File: src/rtl/reduce_pkg.sv
// Shared op encoding and elaboration-time helpers for the pipelined reduction gate.
package reduce_pkg;

  typedef enum logic [2:0] {
    RED_AND    = 3'b000,
    RED_OR     = 3'b001,
    RED_XOR    = 3'b010,
    RED_RSVD   = 3'b011,
    RED_NAND   = 3'b100,
    RED_NOR    = 3'b101,
    RED_XNOR   = 3'b110,
    RED_RSVD_N = 3'b111
  } red_op_e;

  // Neutral lane value for the base op, so padded lanes never alter the result.
  function automatic logic identity(input logic [2:0] op);
    case (red_op_e'({1'b0, op[1:0]}))
      RED_OR, RED_XOR: return 1'b0;
      default:         return 1'b1;
    endcase
  endfunction

  function automatic int clog_base(input int n, input int b);
    int l;
    int p;
    l = 0;
    p = 1;
    while (p < n) begin
      p = p * b;
      l = l + 1;
    end
    return (l < 1) ? 1 : l;
  endfunction

  function automatic int level_width(input int width, input int fanin, input int k);
    int w;
    w = width;
    for (int i = 0; i <= k; i++) w = (w + fanin - 1) / fanin;
    return w;
  endfunction

  function automatic int level_offset(input int width, input int fanin, input int k);
    int o;
    o = 0;
    for (int i = 0; i < k; i++) o = o + level_width(width, fanin, i);
    return o;
  endfunction

endpackage

File: src/rtl/reduce_gate_pipelined_node.sv
// Single FANIN-input combinational gate; the op selects AND, OR or XOR (reserved acts as AND).
module reduce_node
  import reduce_pkg::*;
#(
  parameter int FANIN = 4
) (
  input  logic [1:0]       op,
  input  logic [FANIN-1:0] lanes,
  output logic             y
);

  always_comb begin
    case (red_op_e'({1'b0, op}))
      RED_OR:  y = |lanes;
      RED_XOR: y = ^lanes;
      default: y = &lanes;
    endcase
  end

endmodule

File: src/rtl/reduce_gate_pipelined.sv
// Pipelined WIDTH-bit reduction gate: one register level per FANIN-ary tree level,
// valid/ready on both sides with a bubble-collapsing advance chain.
module reduce_gate_pipelined
  import reduce_pkg::*;
#(
  parameter int WIDTH = 64,
  parameter int FANIN = 4
) (
  input  logic             clk,
  input  logic             reset_n,
  input  logic             in_valid,
  output logic             in_ready,
  input  logic [WIDTH-1:0] in_data,
  input  logic [2:0]       in_op,
  output logic             out_valid,
  input  logic             out_ready,
  output logic             out_bit
);

  localparam int LEVELS = clog_base(WIDTH, FANIN);
  localparam int TOTAL  = level_offset(WIDTH, FANIN, LEVELS);

  // All level partials packed back to back; the last level is the single result bit.
  logic [TOTAL-1:0]  part_q;
  logic [LEVELS-1:0] valid_q;
  logic [2:0]        op_q [LEVELS];
  logic [LEVELS:0]   adv;

  assign adv[LEVELS] = out_ready;

  for (genvar k = 0; k < LEVELS; k++) begin : g_lvl
    localparam int IW  = (k == 0) ? WIDTH : level_width(WIDTH, FANIN, k - 1);
    localparam int OW  = level_width(WIDTH, FANIN, k);
    localparam int OFF = level_offset(WIDTH, FANIN, k);

    logic [IW-1:0]       src;
    logic [2:0]          src_op;
    logic                src_valid;
    logic [OW*FANIN-1:0] padded;
    logic [OW-1:0]       red;
    logic [OW-1:0]       nxt;

    if (k == 0) begin : g_head
      assign src       = in_data;
      assign src_op    = in_op;
      assign src_valid = in_valid;
    end else begin : g_body
      assign src       = part_q[level_offset(WIDTH, FANIN, k - 1) +: IW];
      assign src_op    = op_q[k-1];
      assign src_valid = valid_q[k-1];
    end

    for (genvar j = 0; j < OW * FANIN; j++) begin : g_lane
      if (j < IW) begin : g_real
        assign padded[j] = src[j];
      end else begin : g_pad
        assign padded[j] = identity(src_op);
      end
    end

    for (genvar g = 0; g < OW; g++) begin : g_grp
      reduce_node #(.FANIN(FANIN)) u_node (
        .op    (src_op[1:0]),
        .lanes (padded[g*FANIN +: FANIN]),
        .y     (red[g])
      );
    end

    if (k == LEVELS - 1) begin : g_last
      assign nxt = red ^ {OW{src_op[2]}};
    end else begin : g_mid
      assign nxt = red;
      always_ff @(posedge clk) begin
        if (!reset_n) op_q[k] <= '0;
        else if (adv[k]) op_q[k] <= src_op;
      end
    end

    always_ff @(posedge clk) begin
      if (!reset_n) begin
        valid_q[k]       <= 1'b0;
        part_q[OFF+:OW]  <= '0;
      end else if (adv[k]) begin
        valid_q[k]       <= src_valid;
        part_q[OFF+:OW]  <= nxt;
      end
    end

    assign adv[k] = !valid_q[k] || adv[k+1];
  end

  assign in_ready  = reset_n && adv[0];
  assign out_valid = valid_q[LEVELS-1];
  assign out_bit   = part_q[TOTAL-1];

endmodule

File: config.mk
export PLATFORM = ihp-sg13g2
export DESIGN_NAME = reduce_gate_pipelined
export DESIGN_NICKNAME = d
export VERILOG_FILES = /design/src/rtl/reduce_pkg.sv /design/src/rtl/reduce_gate_pipelined_node.sv /design/src/rtl/reduce_gate_pipelined.sv
export SDC_FILE = /design/constraint.sdc
export NUM_CORES = 1
export LEC_CHECK = 0
export BUFFER_PORTS_ARGS = -buffer_cell sg13g2_buf_2
export CAP_MARGIN = 10
export CORE_MARGIN = 20
export CORE_UTILIZATION = 50
export DETAILED_ROUTE_END_ITERATION = 10
export HOLD_SLACK_MARGIN = 0.03
export PLACE_DENSITY = 0.79
export SETUP_SLACK_MARGIN = 0.02
export SLEW_MARGIN = 20
export SYNTH_ARGS = -nofsm -noshare
export SYNTH_HDL_FRONTEND = slang
export SYNTH_HIERARCHICAL = 1
export SYNTH_SLANG_ARGS = --single-unit
export TNS_END_PERCENT = 5
File: constraint.sdc
create_clock -name clk -period 1.5 [get_ports clk]
set_input_delay 0.075 -clock clk [delete_from_list [all_inputs] [get_ports clk]]
set_output_delay 0.075 -clock clk [all_outputs]
set_load 0.02 [all_outputs]
# == Word-level counts from Yosys, hierarchy flattened ==
# Memories as Yosys holds them, arrays and structs flattened.
# Cells that the tools add are included.
# totals
reg_bits,24
ramBits,9
output_inout_bits,3
n_memories,1
# classes
eq_ne,6
n_mux,30
bitwise,3
n_reduce_logical,70
# memory_table
name,words,width,read_ports,rd_clocked_by_memory_dff,write_ports,line_no,rtl
op_q,3,3,2,0,2,reduce_gate_pipelined.sv:26,logic [2:0] op_q [LEVELS];
# op_table
operator,count
AND reduction 4 bit,21
OR reduction 4 bit,21
parity 4 bit,21
case mux 1 bit (2 select lines),21
2-to-1 mux 1 bit,7
"== test 2 x 1 -> 1 bit, second input constant",3
"== test 2 bit, second input constant",3
2-to-1 mux 3 bit,2
logical NOT 1 bit,3
logical OR 1 bit,3
bitwise OR 1 bit,2
logical AND 1 bit,1
XOR 1 bit,1

# == Logic depth before layout (Yosys ltp) ==
# Gate-level depths: netlist of the first run.
# logic_depth
depth_word,8
mapped_depth,7
mapped_depth_nobuf,7

# == Cells and area by module ==
# Netlist of the first run, hierarchy kept.
# modules_own_cells
module,instances,cells_per_inst,area_per_inst_um2,seq_area_each_um2
reduce_gate_pipelined,1,136,2603.7,1469.7
reduce_node,21,11,123.4,0.0

# == Least setup slack after synthesis of the first run ==
# OpenSTA, ideal clock, no wires.
# synth_timing
path_kind,register to register
from,"reg valid_q[2], in the netlist out_valid"
to,mem op_q[0][0]
t_arrival_ns,0.832
required_ns,1.378
setup_slack_ns,0.547
path_stages_with_launch,6
n_path_buf,2
path_cell_list,dfrbpq_1 nor2b_2 and3_1 buf_8 buf_8 mux2_1
# synth_lines
element,line_no,rtl
start: declaration,reduce_gate_pipelined.sv:25,logic [LEVELS-1:0] valid_q;
start signal: indexed assignment,reduce_gate_pipelined.sv:84,valid_q[k] <= src_valid;
end: declaration,reduce_gate_pipelined.sv:26,

# == Worst setup path after layout of the first run ==
# layout_timing
from,"reg valid_q[2], in the netlist out_valid"
to,out in_ready
# layout_via
elab_chain_cells,5
# layout_rtl
element,line_no,rtl
logical NOT 1 bit,reduce_gate_pipelined.sv:89,assign adv[k] = !valid_q[k] || adv[k+1];
logical OR 1 bit (3 in series),reduce_gate_pipelined.sv:89,
logical AND 1 bit,reduce_gate_pipelined.sv:92,assign in_ready = reset_n && adv[0];
end: declaration,reduce_gate_pipelined.sv:12,"output logic in_ready,"
# No other way between the ends.

==> results by stage, run 1 <==
Outcome:
- The flow ran to the end, and the final reports show no timing, DRC or antenna violations.

Die:
- From bottom edge to top edge, the die measures 142 um.
- For this floorplan the total number of well-tap instances is 0.
- After floorplanning, the core was divided into 26 placement rows.
- The effective utilization at floorplan is 51.9%.
- The core outline area is approximately 10,000 um^2.
- In this run the horizontal extent of the chip is between 100 and 150 um.
- The die area is slightly above 20,000 um^2.
- The number of I/O pins is 74.

Global route:
- The first-pass GRT wire length is 17.5 mm.
- The maximum number of pins on one net before global-route repair is 9.
- The number of global-route vias before repair is ~3,000.
- In the global route stage, overall resource usage came out at around 7.5%.
- Summed over all layers, the global routing overflow is 0.
- The number of antenna violations at the first check in global routing was 0.

Pwr:
- The overall power consumption is 0.00205 W.
- The power per standard cell area is between 300 and 400 nW/um^2.
- In this run the static leakage power is about 260 nW.
- The largest vdd supply drop is approximately 0.0044 V.

Timing:
- The final-layout setup total negative slack is 0 ns.
- The hold violation count in the final report was 0.
- The transition time of the tightest slew-check pin is about 0.35 ns.
- In the post-route analysis, the smallest setup slack over all paths is 0.154 ns.
- The total setup violations reported at the end of the flow is 0.
- The period utilization is ~90%.
- The worst pin sits at a relative slew slack of 86.0%.
- For the finished layout, the period the worst path requires is between 1 and 1.5 ns.
- Setup repair after global routing left no endpoint under its margin.
- Based on the critical path, the design can be clocked at up to 743 MHz.
- The worst setup skew after layout is roughly 0.0042 ns.
- The number of pins exceeding their max-slew limit in the final report was 0.
- The number of max-fanout violations in the final report is 0.

CTS:
- TritonCTS built the clock tree.
- The insertion delay of the later-clocked pin in the worst-skew pair is around 0.22 ns.
- The maximum root-to-sink buffer count is 2.
- The clock root buffer is buf_4.
- Clock-pin slew was measured on the worst setup and hold paths at 0.04 ns.
- The H-tree was split into 3 levels.
- The number of clock buffers added by TritonCTS is 9.
- The number of sinks on the clock net is 30.

Route:
- The length of routed Metal3 wiring is ~4.2 mm.
- The detailed-router iteration count before antenna repair is 4.
- The routed length on Metal2 is 6.09 mm.
- In the detailed route, the total length drawn on Metal4 is approximately 250 um.
- Dividing the detail-routed via count by the number of cells gives around 5.8.
- The number of DRC markers after the initial detailed-route iteration is approximately 170.
- The detail route stage leaves a number of antenna-violating nets equal to 0.
- Dividing the detail-routed wire length by the instance count gives 21.2 um.
- For this block, the routed nets add up to around 11 mm of wire.
- The remaining routing DRC violations is 0.
- The detailed router used layers up to and including Metal5.
- The number of vias in the routed layout is roughly 2,900.

Placement:
- The setup slack at placement is about 0.32 ns.
- The post-detailed-placement half-perimeter wirelength is between 8 and 9 mm.
- The congestion estimate from routability-driven global placement came to between 0.5 and 0.6.
- During placement, the flow inserted port buffers numbering 73.

Setup path:
- At the worst endpoint, the required time is between 1 and 1.5 ns.
- The endpoint arrival time on the critical path is around 1.3 ns.
- The maximum net fanout on the critical path is 7.
- The type of the worst setup path is reg2out.
- The endpoint kind of the worst setup timing path is an output pin.
- The number of cells on the worst reg-to-reg path is 4.
- The worst setup path is launched from a flop.

Yosys:
- Yosys printed 24 warnings.
- The cell area that synthesis handed to floorplanning was between 5000 and 6000 um^2.
- The post-synthesis instance total is 367.
- The average size of a mapped cell is approximately 14 um^2.
- The sequential fraction of the synthesis area is 28.3%.
- The number of storage elements in the synthesis netlist is 30.
- Synthesis instantiated 21 different standard cells from the library.
- Summing the areas of all xor and xnor instances in the mapped netlist gives between 15 and 20% of the synthesized area.
- By area, the combinational part of the netlist is dominated by simple AND/OR/NAND/NOR gates.
- The multiplexer fraction of the synthesized cell area is 6.64%.
- After Yosys synthesis, and, or, nand and nor cells account for between 30% and 40% of the synthesized area.
- The complex-gate fraction of the synthesized area is under 10%.

Final layout:
- The number of nets in the layout is between 500 and 600.
- The area added between synthesis and finish is 21.8%.
- Counting the fill cells in the layout gives ~540.
- 0 antenna diodes ended up in the layout.
- The fraction of final layout cells sized beyond drive strength 1 is around 17%.
- The register cell area after layout is between 1000 and 1500 um^2.
- In the final layout, the multi-input gates occupy 3580 um^2.

Min path:
- The number of cells on the worst hold path is 3.
- In this run the worst hold path is classified as in2reg.

Run:
- The number of max-capacitance violations reported is 0.
[cells by family (layout without fill, tap and decap cells)]
| logic type | Yosys count | in the layout |
|---|---|---|
| mux | 19 | 19 |
| simple gates | 207 | 207 |
| compound gates | 31 | 31 |
| flops | 30 | 30 |
| buf+inv | 15 | 119 |
| other cells | 1 | 30 |
| xor+xnor | 64 | 64 |
[layout make-up]
class / instances / area share, %
multi-input cells: 321 / 56.6
repair buffers: 104 / 14.2
clock buffers: 9 / 2.06
clock inverters: 2 / 0.172
flip-flops and latches: 30 / 23.2
tie cells: 30 / 3.44
inverters: 4 / 0.344
[layout by cell type, fill, tap and decap left out, types with 6 or more instances in the layout]
cell type and count:
dfrbpq_1 30, nor2_1 23, xnor2_1 42, mux2_1 19, nand3b_1 22, a21oi_1 9
inv_1 6, xor2_1 22, tiehi 30, o21ai_1 22, nor3_1 22, buf_1 29
nor4_1 21, buf_2 74, buf_4 9, and3_1 22, and2_1 38, nand2_1 7
nand3_1 50
[per-layer routing]
metal,global-route usage (%),vias up
Metal1,-,1565
Metal2,19.9,1245
Metal4,0,6
Metal3,11.1,68
Metal5,0,-
[critical path: stages (launching register included)]
cell and delay (ns):
dfrbpq_1 0.20, nor2b_2 0.15, and3_1 0.25, buf_1 0.25, nor2_1 0.08, buf_2 0.11
[per-stage QoR]
stage	utilization (%)	cell area, um^2	cells	hold slack (ns)
after global routing	63.3	6330	500	0.0397
final	63.3	6330	500	0.0380
after floorplan	-	5410	396	0.176
after global placement	61.7	6170	488	0.252
after CTS	63.3	6330	500	0.0370
after detailed placement	61.7	6170	488	0.256
[worst paths after layout]
check / slack [ns] / from / endpoint
worst max-delay path: 0.15 / out_valid / in_ready
worst min-delay path: 0.04 / reset_n / out_valid
worst max register to register: 0.31 / out_valid / g_lvl[1].padded[0]
worst min register to register: 0.30 / op_q[0][2] / op_q[0][5]
[registers in the layout, indices dropped and copies added, names as in the netlist]
name / cells
out_bit: 1
out_valid: 1
g_lvl.padded: 20
op_q: 6
g_lvl.src_valid: 2
[Yosys cell counts (all sizes together)]
cell | instances | area, um^2
nor4 | 21 | 229
tiehi | 1 | 7.26
buf | 11 | 116
dfrbpq | 30 | 1470
nor2 | 23 | 167
and2 | 38 | 345
o21ai | 22 | 200
xor2 | 22 | 319
nand3 | 50 | 454
nor3 | 22 | 200
nand2 | 7 | 50.8
inv | 4 | 21.8
mux2 | 19 | 345
xnor2 | 42 | 610
a21oi | 9 | 81.6
nand3b | 22 | 279
and3 | 22 | 279
nor2b | 2 | 21.8
[power by group]
group | switching (W) | total [W] | internal, W
sequential | 0.0000362 | 0.00118 | 0.00114
combinational | 0.000219 | 0.000458 | 0.000238
clock | 0.000193 | 0.000416 | 0.000223
[what timing repair did]
action                                 in CTS  in global routing
hold buffers                                1                  0
endpoints found under the hold margin       1                  0
gates resized for setup                     0                  0
setup buffers                               0                  0
Power figures use the tool's default switching activity.
==> inputs of run 2 (changes only) <==
--- a/config.mk
+++ b/config.mk
@@ -12,10 +12,9 @@
 export DETAILED_ROUTE_END_ITERATION = 10
 export HOLD_SLACK_MARGIN = 0.03
-export PLACE_DENSITY = 0.79
+export PLACE_DENSITY = 0.8
 export SETUP_SLACK_MARGIN = 0.02
 export SLEW_MARGIN = 20
 export SYNTH_ARGS = -nofsm -noshare
 export SYNTH_HDL_FRONTEND = slang
-export SYNTH_HIERARCHICAL = 1
 export SYNTH_SLANG_ARGS = --single-unit
 export TNS_END_PERCENT = 5
==> constraint.sdc (replaced) <==
create_clock -name clk -period 1.5 [get_ports clk]
set_input_delay 0.15 -clock clk [delete_from_list [all_inputs] [get_ports clk]]
set_output_delay 0.15 -clock clk [all_outputs]
set_load 0.02 [all_outputs]
==> run 2 against run 1 <==
Clock power is 4% lower. Count of clock-buffer cells in the layout stayed put. Worst hold slack better by 0.077 ns. Critical endpoint unchanged. Design area is 9.5% lower. Routed wire length is 7.3% lower. Flip-flop and latch count stayed put. Highest routed layer unchanged. Maximum frequency is 7.3% higher.
==> results by stage, run 2 <==
Timing:
- The tightest slew margin relative to the limit is 92.1% (+6.1 points).
- The transition time of the tightest slew-check pin is 0.199 ns (-0.153 ns).
- The maximum frequency from static timing analysis came to 797 MHz (+7.3%).
- The number of max-fanout violations in the final report is 0 (unchanged).
- The worst setup skew after layout came to 0.00493 ns (+0.000691 ns).
- The total setup violations reported at the end of the flow was 0 (unchanged).
- The final-layout setup total negative slack was 0 ns (unchanged).
- The final critical path time including I/O delays and setup was 1.25 ns (-0.0916 ns).
- The final critical-path setup slack is 0.246 ns (+0.0916 ns).
- The number of pins exceeding their max-slew limit in the final report is 0 (unchanged).
- Setup repair after global routing left no endpoint under its margin.
- The period utilization is 83.6% (-6.1 points).
- The hold violation count in the final report is 0 (unchanged).

Die:
- The core outline area is 8750 um^2 (-12%).
- The die area was 18,700 um^2 (-7.2%).
- The well tap count is 0 (unchanged).
- The vertical die dimension is 137 um (-3.7%).
- The horizontal die dimension came to 137 um (-3.7%).
- The effective utilization at floorplan came to 53.4% (+1.5 points).
- The number of core rows was 24 (-7.7%).
- The number of I/O pins is 74 (unchanged).

Setup path:
- The endpoint of the worst-slack reg-to-reg timing path is g_lvl[1].padded[4].
- The logic depth of the worst register-to-register path was 5 (+1).
- The endpoint kind of the worst setup timing path is an output pin.
- The critical path is of the reg2out type.
- In this run the critical register-to-register path is launched from out_valid.
- The endpoint arrival time on the critical path is 1.10 ns (-0.17 ns).
- The setup slack on the worst flop-to-flop path is 0.33 ns (+0.02 ns).
- The kind of start point of the critical path is a flop.
- The maximum net fanout on the critical path is 6 (-1).
- The data required time at the worst endpoint is 1.35 ns (-0.07 ns).

Global route:
- The leftover overflow at the end of global routing was 0 (unchanged).
- The maximum number of pins on one net before global-route repair is 9 (unchanged).
- The first-pass GRT wire length came to 16.1 mm (-8.1%).
- The number of global-route vias before repair is 2,742 (-8.5%).
- The global-route usage over all layers is 7.52% (+0.038 points).
- The number of antenna violations at the first check in global routing is 0 (unchanged).

CTS:
- The number of resized instances in the post-cts repair step was 0 (unchanged).
- The clock tree from TritonCTS is built.
- The maximum root-to-sink buffer count came to 2 (unchanged).
- The count of buffers added by post-CTS timing repair for setup is 0 (unchanged).
- The number of H-tree levels is 3 (unchanged).
- The insertion delay of the later-clocked pin in the worst-skew pair is 0.21 ns (about the same).
- The number of sinks on the clock net was 30 (unchanged).
- The clock root buffer is buf_4.
- The post-cts hold buffer count is 0 (-1).
- The number of buffers added by the clock tree synthesis step is 9 (unchanged).
- The clock-pin slew on the worst setup and hold paths came to 0.04 ns (about the same).

Placement:
- The post-placement cell count is 457 (-6.4%).
- The post-detailed-placement half-perimeter wirelength came to 8.41 mm (-5.5%).
- The placer's final routability congestion estimate came to 0.567 (+1.4%).
- The count of buffers inserted at the top-level ports was 73 (unchanged).
- The setup slack at placement is 0.336 ns (+0.0109 ns).

Final layout:
- The flip-flop count of the largest register, all copies and words added is 20 (unchanged).
- The number of fill cells in the layout came to 485 (-10%).
- The footprint of the multi-input gates came to 2950 um^2 (-18%).
- The library cells used most frequently in the layout, excluding fill and tap cells, are 74 x buf_2, 56 x a21oi_1, 42 x xnor2_1, 37 x nor3_1.
- The number of diodes was 0 (unchanged).
- The most common library cell in the layout ignoring fill and taps is buf_2.
- The area added between synthesis and finish is 22.4%.
- The fraction of final layout cells sized beyond drive strength 1 was 18.8% (+2.0 points).
- The number of nets in the layout is 539 (-5.6%).
- The register cell area after layout is 1470 um^2 (unchanged).
- The number of standard cells in the final layout excluding fillers was 468 (-6.4%).

Min path:
- The path class of the tightest hold or removal check is in2reg.
- The number of cells on the worst hold path is 3 (unchanged).
- The worst min-delay path startpoint is in_valid.
- For hold timing, the worst endpoint is g_lvl[1].src_valid.

Yosys:
- The number of distinct library cell variants in the gate-level netlist after synthesis is 25 (+19%).
- The sequential fraction of the synthesis area came to 31.4% (+3.1 points).
- The total standard cell area after synthesis is 4680 um^2 (-10%).
- The portion of synthesized cell area occupied by the leading cell type is 31.4% (+3.1 points).
- The library cell occupying the most area in the post-synthesis netlist is dfrbpq_1.
- The post-synthesis instance total came to 348 (-5.2%).
- The average size of a mapped cell is 13.4 um^2 (-5.0%).
- The number of storage elements in the synthesis netlist is 30 (unchanged).
- After synthesis, the cell types taking the most area are dfrbpq_1 31%, xnor2_1 13%, a21oi_1 11%.
- By count the netlist is led by 56 x a21oi_1, 42 x xnor2_1, 37 x nor3_1.
- The warning count from the yosys run is 1 (-96%).
- By instance count, the leading cell after synthesis is a21oi_1.
- The dominant register cell in the synthesized netlist is dfrbpq_1.

Route:
- The number of vias in the routed layout was 2,730 (-5.3%).
- The length of routed Metal3 wiring came to 4.09 mm (-3.3%).
- The routed length on Metal2 is 5.44 mm (-11%).
- The remaining routing DRC violations is 0 (unchanged).
- The number of DRC markers after the initial detailed-route iteration is 112 (-35%).
- The post-detailed-route wirelength per cell is 20.9 um (-0.99%).
- The routed length on Metal4 came to 269 um (+7.2%).
- The routed wire length is 9.80 mm (-7.3%).
- The detailed-router iteration count before antenna repair came to 4 (unchanged).
- The number of antenna-violating nets in the routed design is 0 (unchanged).
- The via density per instance is 5.83 (+1.1%).

Pwr:
- The cell leakage power is 213 nW (-18%).
- The largest vdd supply drop is 0.00243 V (-45%).
- The power per standard cell area is 349 nW/um^2 (+7.6%).

Run:
- The number of max-capacitance violations reported is 0 (unchanged).

Outcome:
- The run finished with clean final reports.
[run 2: changes by cell type in the layout (fill, tap and decap cells not counted), moves of 21 or more]
| cell | before | now |
|---|---|---|
| nand3b_1 | 22 | 0 |
| and3_1 | 22 | 0 |
| and2_1 | 38 | 1 |
| a21oi_1 | 9 | 56 |
| nor4_1 | 21 | 0 |
| nand3_1 | 50 | 24 |
[run 2: critical path: stages (launching register included)]
cell	delay, ns
dfrbpq_1	0.20
nor2b_2	0.17
nand3_1	0.19
nand2_2	0.11
inv_1	0.11
buf_2	0.12
[run 2: cells by family (layout without fill, tap and decap cells)]
kind of cell / count (synthesis) / in the layout / share of synthesized area, %
AO/OA/AOI/OAI: 107 / 107 / 22.7
XOR/XNOR: 63 / 63 / 19.6
buffers and inverters: 38 / 129 / 5.39
flip-flops: 30 / 30 / 31.4
other: 1 / 30 / 0.155
AND/OR/NAND/NOR: 109 / 109 / 20.8
[run 2: worst max path at each step]
| stage | start | to | slack [ns] | cells past startpoint |
|---|---|---|---|---|
| final | out_valid | in_ready | 0.25 | 5 |
| after global routing | out_valid | in_ready | 0.12 | 5 |
| after CTS | out_valid | in_ready | 0.22 | 5 |
| after detailed placement | out_valid | g_lvl[1].padded[4] | 0.34 | 5 |
| after global placement | out_valid | g_lvl[1].padded[7] | 0.38 | 5 |
| after floorplan | out_valid | g_lvl[1].padded[10] | 0.42 | 5 |
[run 2: metal layers]
metal	part of all wire, %	GRT usage [%]
Metal3	42	11.1
Metal2	55	20.1
Metal5	0.061	0
Metal4	2.7	0
[run 2: layout make-up]
class	instances	share of cell area, %
multi-input combinational	279	51.5
sequential	30	25.7
inverter	24	2.28
clock inverter	2	0.190
timing repair buffer	94	14.3
clock buffer	9	2.28
tie	30	3.80
[run 2: stage by stage]
stage                     hold slack (ns)  power [W]  util [%]  instance area [um^2]
after CTS                           0.110    0.00201      65.4                  5720
after detailed placement            0.298    0.00160      63.8                  5580
after global routing                0.119    0.00209      65.4                  5720
final                               0.115    0.00200      65.4                  5720
after global placement              0.288    0.00158      63.8                  5580
after floorplan                     0.253    0.00145         -                  4890
[run 2: power by group]
group | switching [W] | internal (W)
clock network | 0.000179 | 0.000223
logic | 0.000206 | 0.000203
registers | 0.0000401 | 0.00115
total | 0.000425 | 0.00157
